==> src/rtl/cp0_param.sv <==
// cp0_param: parametrised MIPS coprocessor-0 for the pipelined CPU (SR, Cause, EPC, BadVAddr, PRId,
//   optional Count/Compare timer) with interrupt/exception entry arbitration at the M-stage commit point.
// Latency: requestInt and cp0ReadData are combinational; register updates land on the next clk edge.
//   Reads are not bypassed, so a same-cycle mtc0 is observed one cycle later.
// Backpressure: none; every commit-point request is resolved in the cycle it is presented.
//
// Ports:
//   clk, reset           clock and asynchronous active-high reset
//   WE, cp0Addr,         mtc0 write enable, register select (read and write), write data
//   cp0WriteData
//   VPC, BadAddrIn,      commit-point PC, faulting address (ExcCode 4/5),
//   isInDelayedSlot      branch-delay-slot flag of the committing instruction
//   exceptionCode        0 = no exception, otherwise the ExcCode to record
//   HWInt                external interrupt levels, mapped to IP/IM bits [10 +: NUM_HWINT]
//   EXLClr               eret commit, clears SR.EXL
//   cp0ReadData          selected register (0 for unmapped addresses)
//   EPCData              current EPC for the eret redirect
//   requestInt           take an interrupt/exception this cycle (flush/redirect)
//
// Build option: define CP0_TIMER_EN to add Count(9)/Compare(11) and the timer interrupt on IP bit 15.
module cp0_param #(
  parameter int          NUM_HWINT  = 6,
  parameter logic [31:0] PRID_VALUE = 32'h0000_0001
) (
  input  logic                 clk,
  input  logic                 reset,
  input  logic                 WE,
  input  logic [4:0]           cp0Addr,
  input  logic [31:0]          cp0WriteData,
  input  logic [31:0]          VPC,
  input  logic [31:0]          BadAddrIn,
  input  logic                 isInDelayedSlot,
  input  logic [4:0]           exceptionCode,
  input  logic [NUM_HWINT-1:0] HWInt,
  input  logic                 EXLClr,
  output logic [31:0]          cp0ReadData,
  output logic [31:0]          EPCData,
  output logic                 requestInt
);

  // --------------------------------------------------------------------------
  // Register map
  // --------------------------------------------------------------------------
  localparam logic [4:0] ADDR_BADVADDR = 5'd8;
  localparam logic [4:0] ADDR_SR       = 5'd12;
  localparam logic [4:0] ADDR_CAUSE    = 5'd13;
  localparam logic [4:0] ADDR_EPC      = 5'd14;
  localparam logic [4:0] ADDR_PRID     = 5'd15;
`ifdef CP0_TIMER_EN
  localparam logic [4:0] ADDR_COUNT    = 5'd9;
  localparam logic [4:0] ADDR_COMPARE  = 5'd11;
`endif

  // One bit per configured external interrupt line, within the 6-bit IP/IM field.
  function automatic logic [5:0] line_mask();
    logic [5:0] m;
    m = '0;
    for (int i = 0; i < 6; i++) begin
      if (i < NUM_HWINT) m[i] = 1'b1;
    end
    return m;
  endfunction

  localparam logic [5:0] LINE_MASK = line_mask();

`ifdef CP0_TIMER_EN
  // The timer shares IP bit 15, so its mask bit must stay writable even when
  // fewer than six external lines are configured.
  localparam logic [5:0] IM_MASK = LINE_MASK | 6'b10_0000;
`else
  localparam logic [5:0] IM_MASK = LINE_MASK;
`endif

  // SR writable bits: IE[0], EXL[1], IM[15:10] (masked); everything else reads 0.
  localparam logic [31:0] SR_WMASK = {16'h0000, IM_MASK, 8'h00, 2'b11};

  // --------------------------------------------------------------------------
  // State
  // --------------------------------------------------------------------------
  logic [31:0] sr_q,        sr_d;
  logic        cause_bd_q,  cause_bd_d;
  logic [4:0]  cause_exc_q, cause_exc_d;
  logic [5:0]  cause_ip_q,  cause_ip_d;
  logic [31:0] epc_q,       epc_d;
  logic [31:0] badvaddr_q,  badvaddr_d;

  // --------------------------------------------------------------------------
  // Interrupt / exception qualification
  // --------------------------------------------------------------------------
  logic [5:0]  ip_hw;
  logic [5:0]  ip_live;
  logic        ip_timer;
  logic        sr_ie;
  logic        sr_exl;
  logic [5:0]  sr_im;
  logic        int_req;
  logic        exc_req;
  logic        wr_ok;
  logic        exc_is_addr;
  logic [31:0] epc_target;

  // Zero-extend the configured lines into the 6-bit IP field.
  always_comb begin
    ip_hw = '0;
    for (int i = 0; i < NUM_HWINT; i++) begin
      ip_hw[i] = HWInt[i];
    end
  end

  assign ip_live = {ip_hw[5] | ip_timer, ip_hw[4:0]};

  assign sr_ie  = sr_q[0];
  assign sr_exl = sr_q[1];
  assign sr_im  = sr_q[15:10];

  assign int_req = (|(ip_live & sr_im)) & sr_ie & ~sr_exl;
  assign exc_req = (exceptionCode != 5'd0) & ~sr_exl;

  // Held low while reset is asserted so the pipeline never flushes on a
  // stale exceptionCode during reset.
  assign requestInt = ~reset & (int_req | exc_req);

  // An mtc0 only lands when no entry and no eret commit is taken this cycle.
  assign wr_ok = WE & ~int_req & ~exc_req & ~EXLClr;

  assign exc_is_addr = (exceptionCode == 5'd4) || (exceptionCode == 5'd5);

  // Delay-slot instructions restart at the branch (modular 32-bit subtract).
  assign epc_target = isInDelayedSlot ? (VPC - 32'd4) : VPC;

  // --------------------------------------------------------------------------
  // Optional Count/Compare timer
  // --------------------------------------------------------------------------
`ifdef CP0_TIMER_EN
  logic [31:0] count_q,      count_d;
  logic [31:0] compare_q,    compare_d;
  logic        timer_pend_q, timer_pend_d;
  logic        timer_hit;

  assign timer_hit = (count_q == compare_q) && (compare_q != 32'd0);

  always_comb begin
    // Count runs (or loads) every cycle, independent of entry priority.
    count_d      = (WE && (cp0Addr == ADDR_COUNT)) ? cp0WriteData : count_q + 32'd1;
    compare_d    = compare_q;
    timer_pend_d = timer_pend_q | timer_hit;
    // A Compare write acknowledges the timer; the clear beats a same-edge hit.
    if (wr_ok && (cp0Addr == ADDR_COMPARE)) begin
      compare_d    = cp0WriteData;
      timer_pend_d = 1'b0;
    end
  end

  always_ff @(posedge clk or posedge reset) begin
    if (reset) begin
      count_q      <= 32'd0;
      compare_q    <= 32'd0;
      timer_pend_q <= 1'b0;
    end else begin
      count_q      <= count_d;
      compare_q    <= compare_d;
      timer_pend_q <= timer_pend_d;
    end
  end

  assign ip_timer = timer_pend_q;
`else
  assign ip_timer = 1'b0;
`endif

  // --------------------------------------------------------------------------
  // Next-state: interrupt > exception > eret > mtc0
  // --------------------------------------------------------------------------
  always_comb begin
    sr_d        = sr_q;
    cause_bd_d  = cause_bd_q;
    cause_exc_d = cause_exc_q;
    epc_d       = epc_q;
    badvaddr_d  = badvaddr_q;
    // IP is a free-running sample of the live request lines.
    cause_ip_d  = ip_live;

    if (int_req) begin
      sr_d[1]     = 1'b1;
      cause_bd_d  = isInDelayedSlot;
      cause_exc_d = 5'd0;
      epc_d       = epc_target;
    end else if (exc_req) begin
      sr_d[1]     = 1'b1;
      cause_bd_d  = isInDelayedSlot;
      cause_exc_d = exceptionCode;
      epc_d       = epc_target;
      if (exc_is_addr) begin
        badvaddr_d = BadAddrIn;
      end
    end else if (EXLClr) begin
      sr_d[1] = 1'b0;
    end else if (wr_ok) begin
      case (cp0Addr)
        ADDR_SR:  sr_d  = cp0WriteData & SR_WMASK;
        ADDR_EPC: epc_d = {cp0WriteData[31:2], 2'b00};
        default:  ;  // Cause, BadVAddr, PRId, timer and unmapped: no CP0 state here
      endcase
    end
  end

  always_ff @(posedge clk or posedge reset) begin
    if (reset) begin
      sr_q        <= 32'd0;
      cause_bd_q  <= 1'b0;
      cause_exc_q <= 5'd0;
      cause_ip_q  <= 6'd0;
      epc_q       <= 32'd0;
      badvaddr_q  <= 32'd0;
    end else begin
      sr_q        <= sr_d;
      cause_bd_q  <= cause_bd_d;
      cause_exc_q <= cause_exc_d;
      cause_ip_q  <= cause_ip_d;
      epc_q       <= epc_d;
      badvaddr_q  <= badvaddr_d;
    end
  end

  // --------------------------------------------------------------------------
  // Read path (purely combinational, no write bypass)
  // --------------------------------------------------------------------------
  always_comb begin
    cp0ReadData = 32'd0;
    case (cp0Addr)
      ADDR_BADVADDR: cp0ReadData = badvaddr_q;
      ADDR_SR:       cp0ReadData = sr_q;
      ADDR_CAUSE:    cp0ReadData = {cause_bd_q, 15'd0, cause_ip_q, 3'd0, cause_exc_q, 2'd0};
      ADDR_EPC:      cp0ReadData = epc_q;
      ADDR_PRID:     cp0ReadData = PRID_VALUE;
`ifdef CP0_TIMER_EN
      ADDR_COUNT:    cp0ReadData = count_q;
      ADDR_COMPARE:  cp0ReadData = compare_q;
`endif
      default:       cp0ReadData = 32'd0;
    endcase
  end

  assign EPCData = epc_q;

endmodule

==> config.mk <==
export PLATFORM = asap7
export DESIGN_NAME = cp0_param
export DESIGN_NICKNAME = d
export VERILOG_FILES = /design/src/rtl/cp0_param.sv
export SDC_FILE = /design/constraint.sdc
export NUM_CORES = 1
export LEC_CHECK = 0
export BUFFER_PORTS_ARGS = -buffer_cell BUFx4_ASAP7_75t_R
export CAP_MARGIN = 20
export CORE_MARGIN = 1
export CORE_UTILIZATION = 53
export CORNER = BC
export DETAILED_ROUTE_END_ITERATION = 10
export PLACE_DENSITY = 0.81
export RECOVER_POWER = 100
export SLEW_MARGIN = 15
export SYNTH_ARGS = -nofsm -noshare
export SYNTH_HDL_FRONTEND = slang
export SYNTH_SLANG_ARGS = --single-unit
==> constraint.sdc <==
# times in ps, capacitances in fF
create_clock -name clk -period 360 [get_ports clk]
set_clock_uncertainty 20 [all_clocks]
set_input_delay 54 -clock clk [delete_from_list [all_inputs] [get_ports clk]]
set_output_delay 54 -clock clk [all_outputs]
set_load 0.5 [all_outputs]
Yosys cells after proc, flatten, opt, wreduce, memory -nomap -nowiden
Cells that the tools add are included.
Cells by class
  add/subtract/negate cells: 1
  equality and inequality tests: 8
  mux-type cells: 16
  bitwise logic cells: 14
  reduce and logical (&&, ||, !) cells: 12
Operator list (number)
  $mux 32: 6
  $pmux 32 s5: 1
  $sub 32x3->32 const B: 1
  $eq 5x4->1 const B: 5
  $eq 5x3->1 const B: 2
  $mux 5: 2
  $reduce_bool 4->1: 2
  $and 1x1->1: 7
  $and 6x6->6: 1
  $reduce_and 3->1: 2
  $reduce_bool 3->1: 2
  $reduce_or 6->1: 1
  $mux 1: 5
  $not 1->1: 5
  $reduce_and 5->1: 1
  $reduce_bool 5->1: 1
  $mux 2: 2
  $ne 3x1->1 const B: 1
  $reduce_and 2->1: 1
  $reduce_bool 2->1: 1
  $logic_or 1x1->1: 1
  $or 1x1->1: 1
Word-level totals
  flip-flop bits (word level): 84
  word-level logic and storage cells: 58

Depth between registers and ports, before layout
Gate-level depths: netlist (run 1).
  word-level depth: 12
  mapped depth: 7
  gate-level depth less buffers: 5

Worst setup path before layout (run 1)
No wires, ideal clock.
  path kind: input port to output port
  from: input reset
  to: output requestInt
  arrival: 270.5 ps
  required time: 286.0 ps
  slack: 15.5 ps
  stages on the path: 2
  buffers on the path: 0
  cell sequence: INVx1 AND2x2
On the way
  cells in the longest elaborated chain, start to end: 2
Ends and longest elaborated chain
  from (decl): line 26  | input logic reset,
  $not 1->1: line 121  | assign requestInt = ~reset & (int_req | exc_req);
  $and 1x1->1: line 121
  to (decl): line 38  | output logic requestInt
Every way passes these cells.

Worst setup path in the final report (run 1)
  from: input cp0Addr[3]
  to: output cp0ReadData[21]
On the way
  cells in the longest elaborated chain, start to end: 2
Ends and longest elaborated chain
  from (decl): line 28  | input logic [4:0] cp0Addr,
  $eq 5x4->1: line 230  | case (cp0Addr)
  $pmux 32 s5 (*): line 230
  to (decl): line 36  | output logic [31:0] cp0ReadData,
Mark *: on every way between the ends. The rest lies on a longest branch, timed or not.

==> impl_metrics.ini, run 1 <==
[status]
status = complete, no violations

[min_path]
whs_endpoint = EPCData[1]
worstHoldPathCells = 2
hp-start = VPC[1]
hold_path_class = in2reg

[clocking]
clock_sinks = 84
cts.path.max_buffers = 2
htree_levels = 3
clock_latency_ps = 47
path_clk_slew_ps = 18
clockRootBuffer = BUFx4
cts_buffers = 9
cts_tree = done
cts-resized-gates = 0

[routing]
wl_per_cell_um = 2.37
wl_um = 2130
drt_iter0_markers = 164
drc = 0
firstDrtPassIters = 4
vias = 6831
vias_per_cell = 7.59
ant_nets = 0

[grt]
grt_max_degree = 66
grt_pass1_vias = 6254
grt_pass1_wl_um = 3220
grt.total_usage_pct = 13.0
grt_overflow = 0

[sta]
hold_violations = 0
fmax_mhz = 3110
maxSlewViolCount = 0
worst_slew_pin_slew_ps = 206
finalCritPeriodShare_pct = 89.4
period_needed_ps = 322
tns_ps = 0
grt_setup_unrepaired = false
maxSlewHeadroom_pct = 35.7
setup-violations-final = 0

[floorplan]
io_pins = 182
die_w_um = 14.1
start_util_pct = 54.2
num_rows = 44
die-area_um2 = 199
core_area_um2 = 143
die_h_um = 14.1

[pwr]
pwr_density_cell_nw_per_um2 = 16400
p_leak_nw = 52.7
peakVddDrop_v = 0.00471

[setup_path]
worstPathMaxFanout = 18
critical_path_class = in2out
reg2reg_depth = 5
worst_r2r_startpoint = sr_q[1]
reg2reg_setup_slack_ps = 97
cp.required_ps = 286
rr_endpoint = badvaddr_q[22]
worstSetupStartpointType = input port
crit_path_end_kind = output port
cp_data_arrival_time_ps = 248

[layout]
drive_gt1_share_pct = 38.8
stdcell_area_um2 = 102
area_delta_synth_final_pct = 31.6
nNetsFinal = 927
antenna_cells = 0

[logic_synthesis]
yosys_warnings = 1
synth_seq_cells = 84
avgSynthCellArea_um2 = 0.139
yosysTopAreaCell = DFFASRHQNx1
ys_seq_area_share_pct = 41.1
syn_area_um2 = 77.5
synth_commonest_cells = INVx1, DFFASRHQNx1, OR3x1
netlist_instances = 557
synth.most_common_cell = INVx1
synth_ff_type = DFFASRHQNx1
ys_top_cells_by_area = DFFASRHQNx1, OR3x1, OA21x2
synth_top_area_share_pct = 41.1
synth-async-reset-ratio_pct = 100
synth_cell_types = 33

[placed_design]
place_area_um2 = 100
gp_congestion = 0.603
hpwl_um = 1680
portBuffers = 181

[flow_run]
max-cap-violations = 0
==> worst max-delay path by stage <==
stage,start,to
final,cp0Addr[3],cp0ReadData[21]
after global routing,cp0Addr[3],cp0ReadData[23]
after CTS,cp0Addr[3],cp0ReadData[21]
after detailed placement,cp0Addr[3],cp0ReadData[19]
after global placement,cp0Addr[3],cp0ReadData[28]
after floorplan,reset,requestInt
==> cell families after synthesis <==
| family | Yosys count | synth area share [%] |
|---|---|---|
| AOI/OAI and AO/OA | 160 | 24.9 |
| xor gates and xnor gates | 26 | 5.42 |
| buffers and inverters | 128 | 8.71 |
| DFF | 84 | 41.1 |
| other | 1 | 0.0564 |
| and+or+nand+nor | 158 | 19.8 |
==> area by class of cell <==
class,count,area [um2]
clock buffers,11,1.22
clock inverters,2,0.146
fillers,772,41.1
inverters,90,3.94
multi-input cells,344,38.9
flip-flops and latches,84,31.8
well taps,88,2.57
tie cells,84,3.67
repair buffers,197,19.8
==> sequential cells by signal (all words and copies together), names as in the netlist <==
register     flops
cause_bd_q       1
badvaddr_q      32
sr_q             8
EPCData         32
cause_exc_q      5
cause_ip_q       6
==> power breakdown <==
part | switching [mW] | internal, mW | leakage, nW
combinational | 0.313 | 0.418 | 41.7
clock | 0.114 | 0.0849 | 1.05
sequential | 0.156 | 0.585 | 9.90
==> stage by stage <==
stage,setup WS [ps],hold WS [ps],utilization (%),std cells,power [mW]
finish,38.3,3.56,71.3,900,1.67
floorplan,15.5,17.4,-,640,1.20
global placement,54.7,20.6,70.1,881,1.46
CTS,52.4,2.13,71.4,900,1.66
global route,32.7,0.604,71.3,900,1.71
detailed placement,53.5,20.0,70.1,881,1.47
==> timing repair <==
item / CTS / global route
setup buffers: 0 / 0
hold buffers: 6 / 0
endpoints found under the hold margin: 6 / 0
==> worst max-delay path, cell delays in order <==
cell and delay, ps:
BUFx4 17, INVx1 11, OR5x1 67, BUFx2 50
OAI22x1 17, BUFx4 22
==> cell usage in the layout (no fill, tap or decap), types with 3 or more instances in the layout <==
cell	Yosys	routed
BUFx4	0	190
OR5x1	19	19
INVx1	90	90
AO22x1	3	3
OA222x2	13	13
AND4x1	24	24
AO21x1	32	32
AOI22x1	5	5
XOR2x2	3	3
OA211x2	6	6
BUFx2	35	13
TIEHIx1	1	84
OR2x2	5	5
AND3x1	12	12
NAND2x1	12	12
NOR2x1	3	3
BUFx3	3	3
AO221x1	14	14
OA21x2	46	46
OR4x1	19	19
DFFASRHQNx1	84	84
AND2x2	6	6
AOI21x1	7	7
OAI21x1	11	11
OAI22x1	20	20
XNOR2x2	21	21
OR3x1	54	54
==> per-layer routing <==
| metal | vias to the layer above | GRT usage [%] | part of all wire [%] | routed length (um) |
|---|---|---|---|---|
| M7 | - | 0 | 0 | 0 |
| M6 | 0 | 0 | 0 | 0 |
| M5 | 0 | 6.23 | 7.5 | 161 |
| M4 | 152 | 3.60 | 12 | 262 |
| M3 | 624 | 24.9 | 47 | 999 |
| M2 | 3611 | 29.4 | 33 | 709 |
| M1 | 2444 | - | - | - |
No activity file was read; power rests on OpenSTA's default activity.
==> run 2: changes to the inputs <==
==> constraint.sdc (replaced) <==
# times in ps, capacitances in fF
create_clock -name clk -period 370 [get_ports clk]
set_clock_uncertainty 20 [all_clocks]
set_input_delay 55.5 -clock clk [delete_from_list [all_inputs] [get_ports clk]]
set_output_delay 55.5 -clock clk [all_outputs]
set_load 0.5 [all_outputs]
==> run 2 against run 1 <==
Net effect:
- power shrank 0.25%
- sequential cell count is the same
- die area is the same
- wire length grew 0.23%
- via count grew 1.9%
- largest cell class unchanged
==> impl_metrics.ini, run 2 (synthesized netlist as in run 1, its figures left out) <==
[status]
status = complete, no violations

[pwr]
pwr-share-clk_pct = 14.2
p_int_mw = 1.10
swShare_pct = 34.2
seqPwrFrac_pct = 43.2
combPwrFrac_pct = 42.6
pwr_density_cell_nw_per_um2 = 16300
p_leak_nw = 53.2
peakVddDrop_v = 0.00390
switching_power_mw = 0.571

[placed_design]
portBuffers = 181
gp_congestion = 0.597
place_area_um2 = 100
hpwl_um = 1670
dp_slack_ps = 59.6

[setup_path]
crit_top_cell = BUFx4
critical_path_class = in2out
path_cells = BUFx4 -> INVx1 -> OR5x1 -> BUFx2 -> OAI22x1 -> BUFx4
worstSetupStartpointType = input port
cp_data_arrival_time_ps = 250
slowest_stage = OR5x1
cp_top_family = buffers and inverters
worstPathMaxFanout = 18
cp_num_buf_inv = 4
cp.required_ps = 295
crit_path_end_kind = output port
cpPeakStageDelay_ps = 67
reg2reg_setup_slack_ps = 87

[sta]
fmax_mhz = 3080
maxSlewViolCount = 0
worst_slew_pin_slew_ps = 270
grt_setup_unrepaired = false
maxSlewHeadroom_pct = 15.7
setup_ws_ps = 44.9
setup-violations-final = 0
tns_ps = 0
hold_violations = 0
finalCritPeriodShare_pct = 87.9
period_needed_ps = 325

[layout]
stdcell_area_um2 = 103
final_common_cell = BUFx4
mostFrequentLayoutCells = BUFx4, INVx1, DFFASRHQNx1, TIEHIx1, OR3x1
nNetsFinal = 927
drive_gt1_share_pct = 39.0
area_delta_synth_final_pct = 32.3
antenna_cells = 0

[floorplan]
die_h_um = 14.1
core_area_um2 = 143
start_util_pct = 54.2
io_pins = 182
num_rows = 44
die_w_um = 14.1
die-area_um2 = 199

[routing]
wl_per_cell_um = 2.37
wl_um = 2140
drt_iter0_markers = 185
vias_per_cell = 7.71
drc = 0
vias = 6958
firstDrtPassIters = 4
ant_nets = 0

[clocking]
htree_levels = 3
clockRootBuffer = BUFx4
cts_tree = done
cts.path.max_buffers = 2
cts-resized-gates = 0
cts_buffers = 9
clock_latency_ps = 48
cts_setup_buffers = 0
path_clk_slew_ps = 19
clock_sinks = 84

[grt]
grt_overflow = 0
grt_pass1_wl_um = 3220
grt.total_usage_pct = 13.0
grt_max_degree = 85
grt_pass1_vias = 6305

[flow_run]
max-cap-violations = 0

[min_path]
hold_path_class = in2reg
==> run 2: cell count changes in the layout (fill, tap and decap cells not counted), sizes merged <==
cell  before  now
BUF      208  211
==> run 2: worst paths after layout <==
| check | endpoint | startpoint | cells past startpoint |
|---|---|---|---|
| max | cp0ReadData[19] | cp0Addr[3] | 6 |
| min | cause_ip_q[2] | HWInt[2] | 2 |
| max reg2reg | badvaddr_q[4] | sr_q[1] | 6 |
| min reg2reg | cause_exc_q[2] | cause_exc_q[2] | 1 |
| max in group asynchronous | badvaddr_q[26] | reset | 3 |
| min in group asynchronous | badvaddr_q[21] | reset | 3 |
==> run 2: timing repair <==
item                                    CTS  global route
hold buffers                              6             0
hold endpoints to repair                  6             0
endpoints found under the setup margin    0             0
==> run 2: area by class of cell <==
type | instances | area [um2]
inverter | 90 | 3.94
tap | 88 | 2.57
clock inverter | 2 | 0.175
timing repair buffer | 197 | 19.8
fill | 797 | 40.5
sequential | 84 | 31.8
tie | 84 | 3.67
multi-input combinational | 344 | 38.9
clock buffer | 14 | 1.75
==> run 2: worst reg2reg max path, stage by stage, from the launching register on <==
cell and delay, ps:
DFFASRHQNx1 65, NAND2x1 14, OR4x1 28, BUFx2 44, NOR2x1 16, BUFx2 45, OA21x2 38
==> run 2: stage by stage <==
stage               hold WS, ps  utilization, %  power, mW  instances
floorplan                  17.4               -       1.17        640
global placement           20.7            70.1       1.42        881
detailed placement         20.6            70.1       1.43        881
CTS                        2.88            71.8       1.66        903
global route              0.108            71.7       1.71        903
finish                     3.24            71.7       1.67        903
==> run 2: power groups by stage <==
stage | registers [mW] | clock network, mW | logic [mW]
detailed placement | 0.720 | 0 | 0.709
CTS | 0.715 | 0.236 | 0.711
global route | 0.726 | 0.247 | 0.738
finish | 0.721 | 0.237 | 0.710
global placement | 0.724 | 0 | 0.699
floorplan | 0.681 | 0 | 0.488
==> run 2: per-layer routing <==
metal / wire (um) / part of all wire, % / vias to the layer above / GRT usage, %
M1: - / - / 2446 / -
M3: 1000 / 47 / 720 / 24.7
M4: 291 / 14 / 152 / 3.30
M6: 0 / 0 / 0 / 0
M2: 678 / 32 / 3638 / 29.6
M7: 0 / 0 / - / 0
M5: 166 / 7.8 / 2 / 6.53
==> run 3: changes to the inputs <==
--- a/config.mk
+++ b/config.mk
@@ -8,10 +8,10 @@
 export BUFFER_PORTS_ARGS = -buffer_cell BUFx4_ASAP7_75t_R
 export CAP_MARGIN = 20
 export CORE_MARGIN = 1
-export CORE_UTILIZATION = 53
+export CORE_UTILIZATION = 35
 export CORNER = BC
 export DETAILED_ROUTE_END_ITERATION = 10
-export PLACE_DENSITY = 0.81
+export PLACE_DENSITY = 0.58
 export RECOVER_POWER = 100
 export SLEW_MARGIN = 15
 export SYNTH_ARGS = -nofsm -noshare
==> run 3 against run 2 <==
Net effect:
- worst setup slack worse by 3.0 ps
- sequential cell count did not move
- maximum frequency is 0.92% lower
- sequential power up 0.6%
- non-clock buffer count is 2 higher
- critical path type unchanged
- largest power group unchanged
- via count shrank 1.3%
- largest cell class unchanged
- cell area grew 0.75%
- utilization decreased by 24 points
- wire length up 12%
- critical endpoint is now cp0ReadData[21]
==> impl_metrics.ini, run 3 (synthesized netlist as in run 1, its figures left out) <==
[routing]
drt_iter0_markers = 176
dr_wl_m4_um = 212
ant_nets = 0
vias = 6870
vias_per_cell = 7.43
wl_per_cell_um = 2.59
wl_um = 2390
drc = 0
wl_m2_um = 888
dr_wl_m3_um = 1100
firstDrtPassIters = 4

[layout]
area_delta_synth_final_pct = 33.3
drive_gt1_share_pct = 39.2
nNetsFinal = 929
mostFrequentLayoutCells = BUFx4, INVx1, DFFASRHQNx1, TIEHIx1, OR3x1
antenna_cells = 0
final_common_cell = BUFx4

[setup_path]
cp.required_ps = 295
cp_num_buf_inv = 4
crit_top_cell = BUFx4
cp_top_family = buffers and inverters
crit_start = cp0Addr[3]
crit_path_end_kind = output port
crit_cells = 6
reg2reg_depth = 6
rr_endpoint = badvaddr_q[0]
path_cells = BUFx4 -> INVx1 -> OR5x1 -> BUFx2 -> OAI22x1 -> BUFx4
worst_r2r_startpoint = sr_q[1]
critical_path_class = in2out
worstSetupStartpointType = input port
cpPeakStageDelay_ps = 68
cp_data_arrival_time_ps = 253
crit_end = cp0ReadData[21]
reg2reg_setup_slack_ps = 70
worstPathMaxFanout = 18
slowest_stage = OR5x1

[sta]
hold_violations = 0
period_needed_ps = 328
tns_ps = 0
finalCritPeriodShare_pct = 88.7
fmax_mhz = 3050
grt_setup_unrepaired = false
maxSlewHeadroom_pct = 16.7
setup-violations-final = 0
maxSlewViolCount = 0
worst_slew_pin_slew_ps = 266

[clocking]
clock_latency_ps = 49
cts.path.max_buffers = 2
cts_buffers = 9
clockRootBuffer = BUFx4
path_clk_slew_ps = 21
cts_setup_buffers = 0
htree_levels = 3
clock_sinks = 84
cts_tree = done

[grt]
grt_max_degree = 85
grt_pass1_wl_um = 3530
grt_pass1_vias = 6349
grt_overflow = 0
grt.total_usage_pct = 9.99

[status]
status = complete, no violations

[placed_design]
hpwl_um = 1880
portBuffers = 181
gp_congestion = 0.599

[pwr]
p_leak_nw = 53.4
peakVddDrop_v = 0.00356
pwr_density_cell_nw_per_um2 = 16300
p_total_mw = 1.69

[floorplan]
die-area_um2 = 285
start_util_pct = 35.8
core_area_um2 = 217
die_w_um = 16.9
num_rows = 54
io_pins = 182
die_h_um = 16.9

[min_path]
hold_path_class = in2reg

[flow_run]
max-cap-violations = 0
run 3: how the worst min path moves through the flow:
stage / startpoint / end / slack [ps] / cells after the start
after floorplan: cause_exc_q[2] / cause_exc_q[2] / 17 / 1
after global placement: cause_exc_q[2] / cause_exc_q[2] / 21 / 1
after detailed placement: cause_exc_q[2] / cause_exc_q[2] / 21 / 1
after CTS: VPC[1] / EPCData[1] / 0.9 / 2
after global routing: VPC[1] / EPCData[1] / 0.05 / 2
final: VPC[1] / EPCData[1] / 3 / 2
run 3: worst register-to-register path, stage by stage, from the launching register on:
cell and delay [ps]:
DFFASRHQNx1 65, NAND2x1 15, OR4x1 28, BUFx2 38, NOR2x1 32, BUFx2 43
OA21x2 46
run 3: metrics by stage:
stage | hold WS, ps | area [um2] | setup WS, ps | utilization [%] | cells
final | 2.84 | 103 | 41.9 | 47.7 | 925
after global routing | 0.0523 | 103 | 39.7 | 47.7 | 925
after CTS | 0.948 | 104 | 56.0 | 47.8 | 925
after detailed placement | 21.2 | 101 | 56.1 | 46.7 | 903
after global placement | 20.7 | 101 | 59.3 | 46.7 | 903
after floorplan | 17.4 | 81.1 | 22.5 | - | 640
run 3: layer usage:
layer	track usage, %	vias up	share of wire [%]
M3	18.7	514	46
M5	5.24	2	8.1
M6	0	0	0
M4	2.81	156	8.9
M7	0	-	0
M2	22.6	3747	37
M1	-	2451	-
run 3: final cells by class:
cell class	count	area, um2
multi-input combinational	344	38.9
sequential	84	31.8
timing repair buffer	199	19.9
tap	108	3.15
clock buffer	12	1.62
clock inverter	4	0.335
fill	1202	113
tie	84	3.67
inverter	90	3.94
run 3: timing repair:
action	CTS	global route
hold endpoints to repair	6	0
hold buffers	6	0
gates resized for setup	0	0
run 3: report_power, final:
part / switching (mW) / total, mW / internal (mW)
logic: 0.306 / 0.715 / 0.408
registers: 0.155 / 0.725 / 0.569
clock network: 0.127 / 0.246 / 0.119
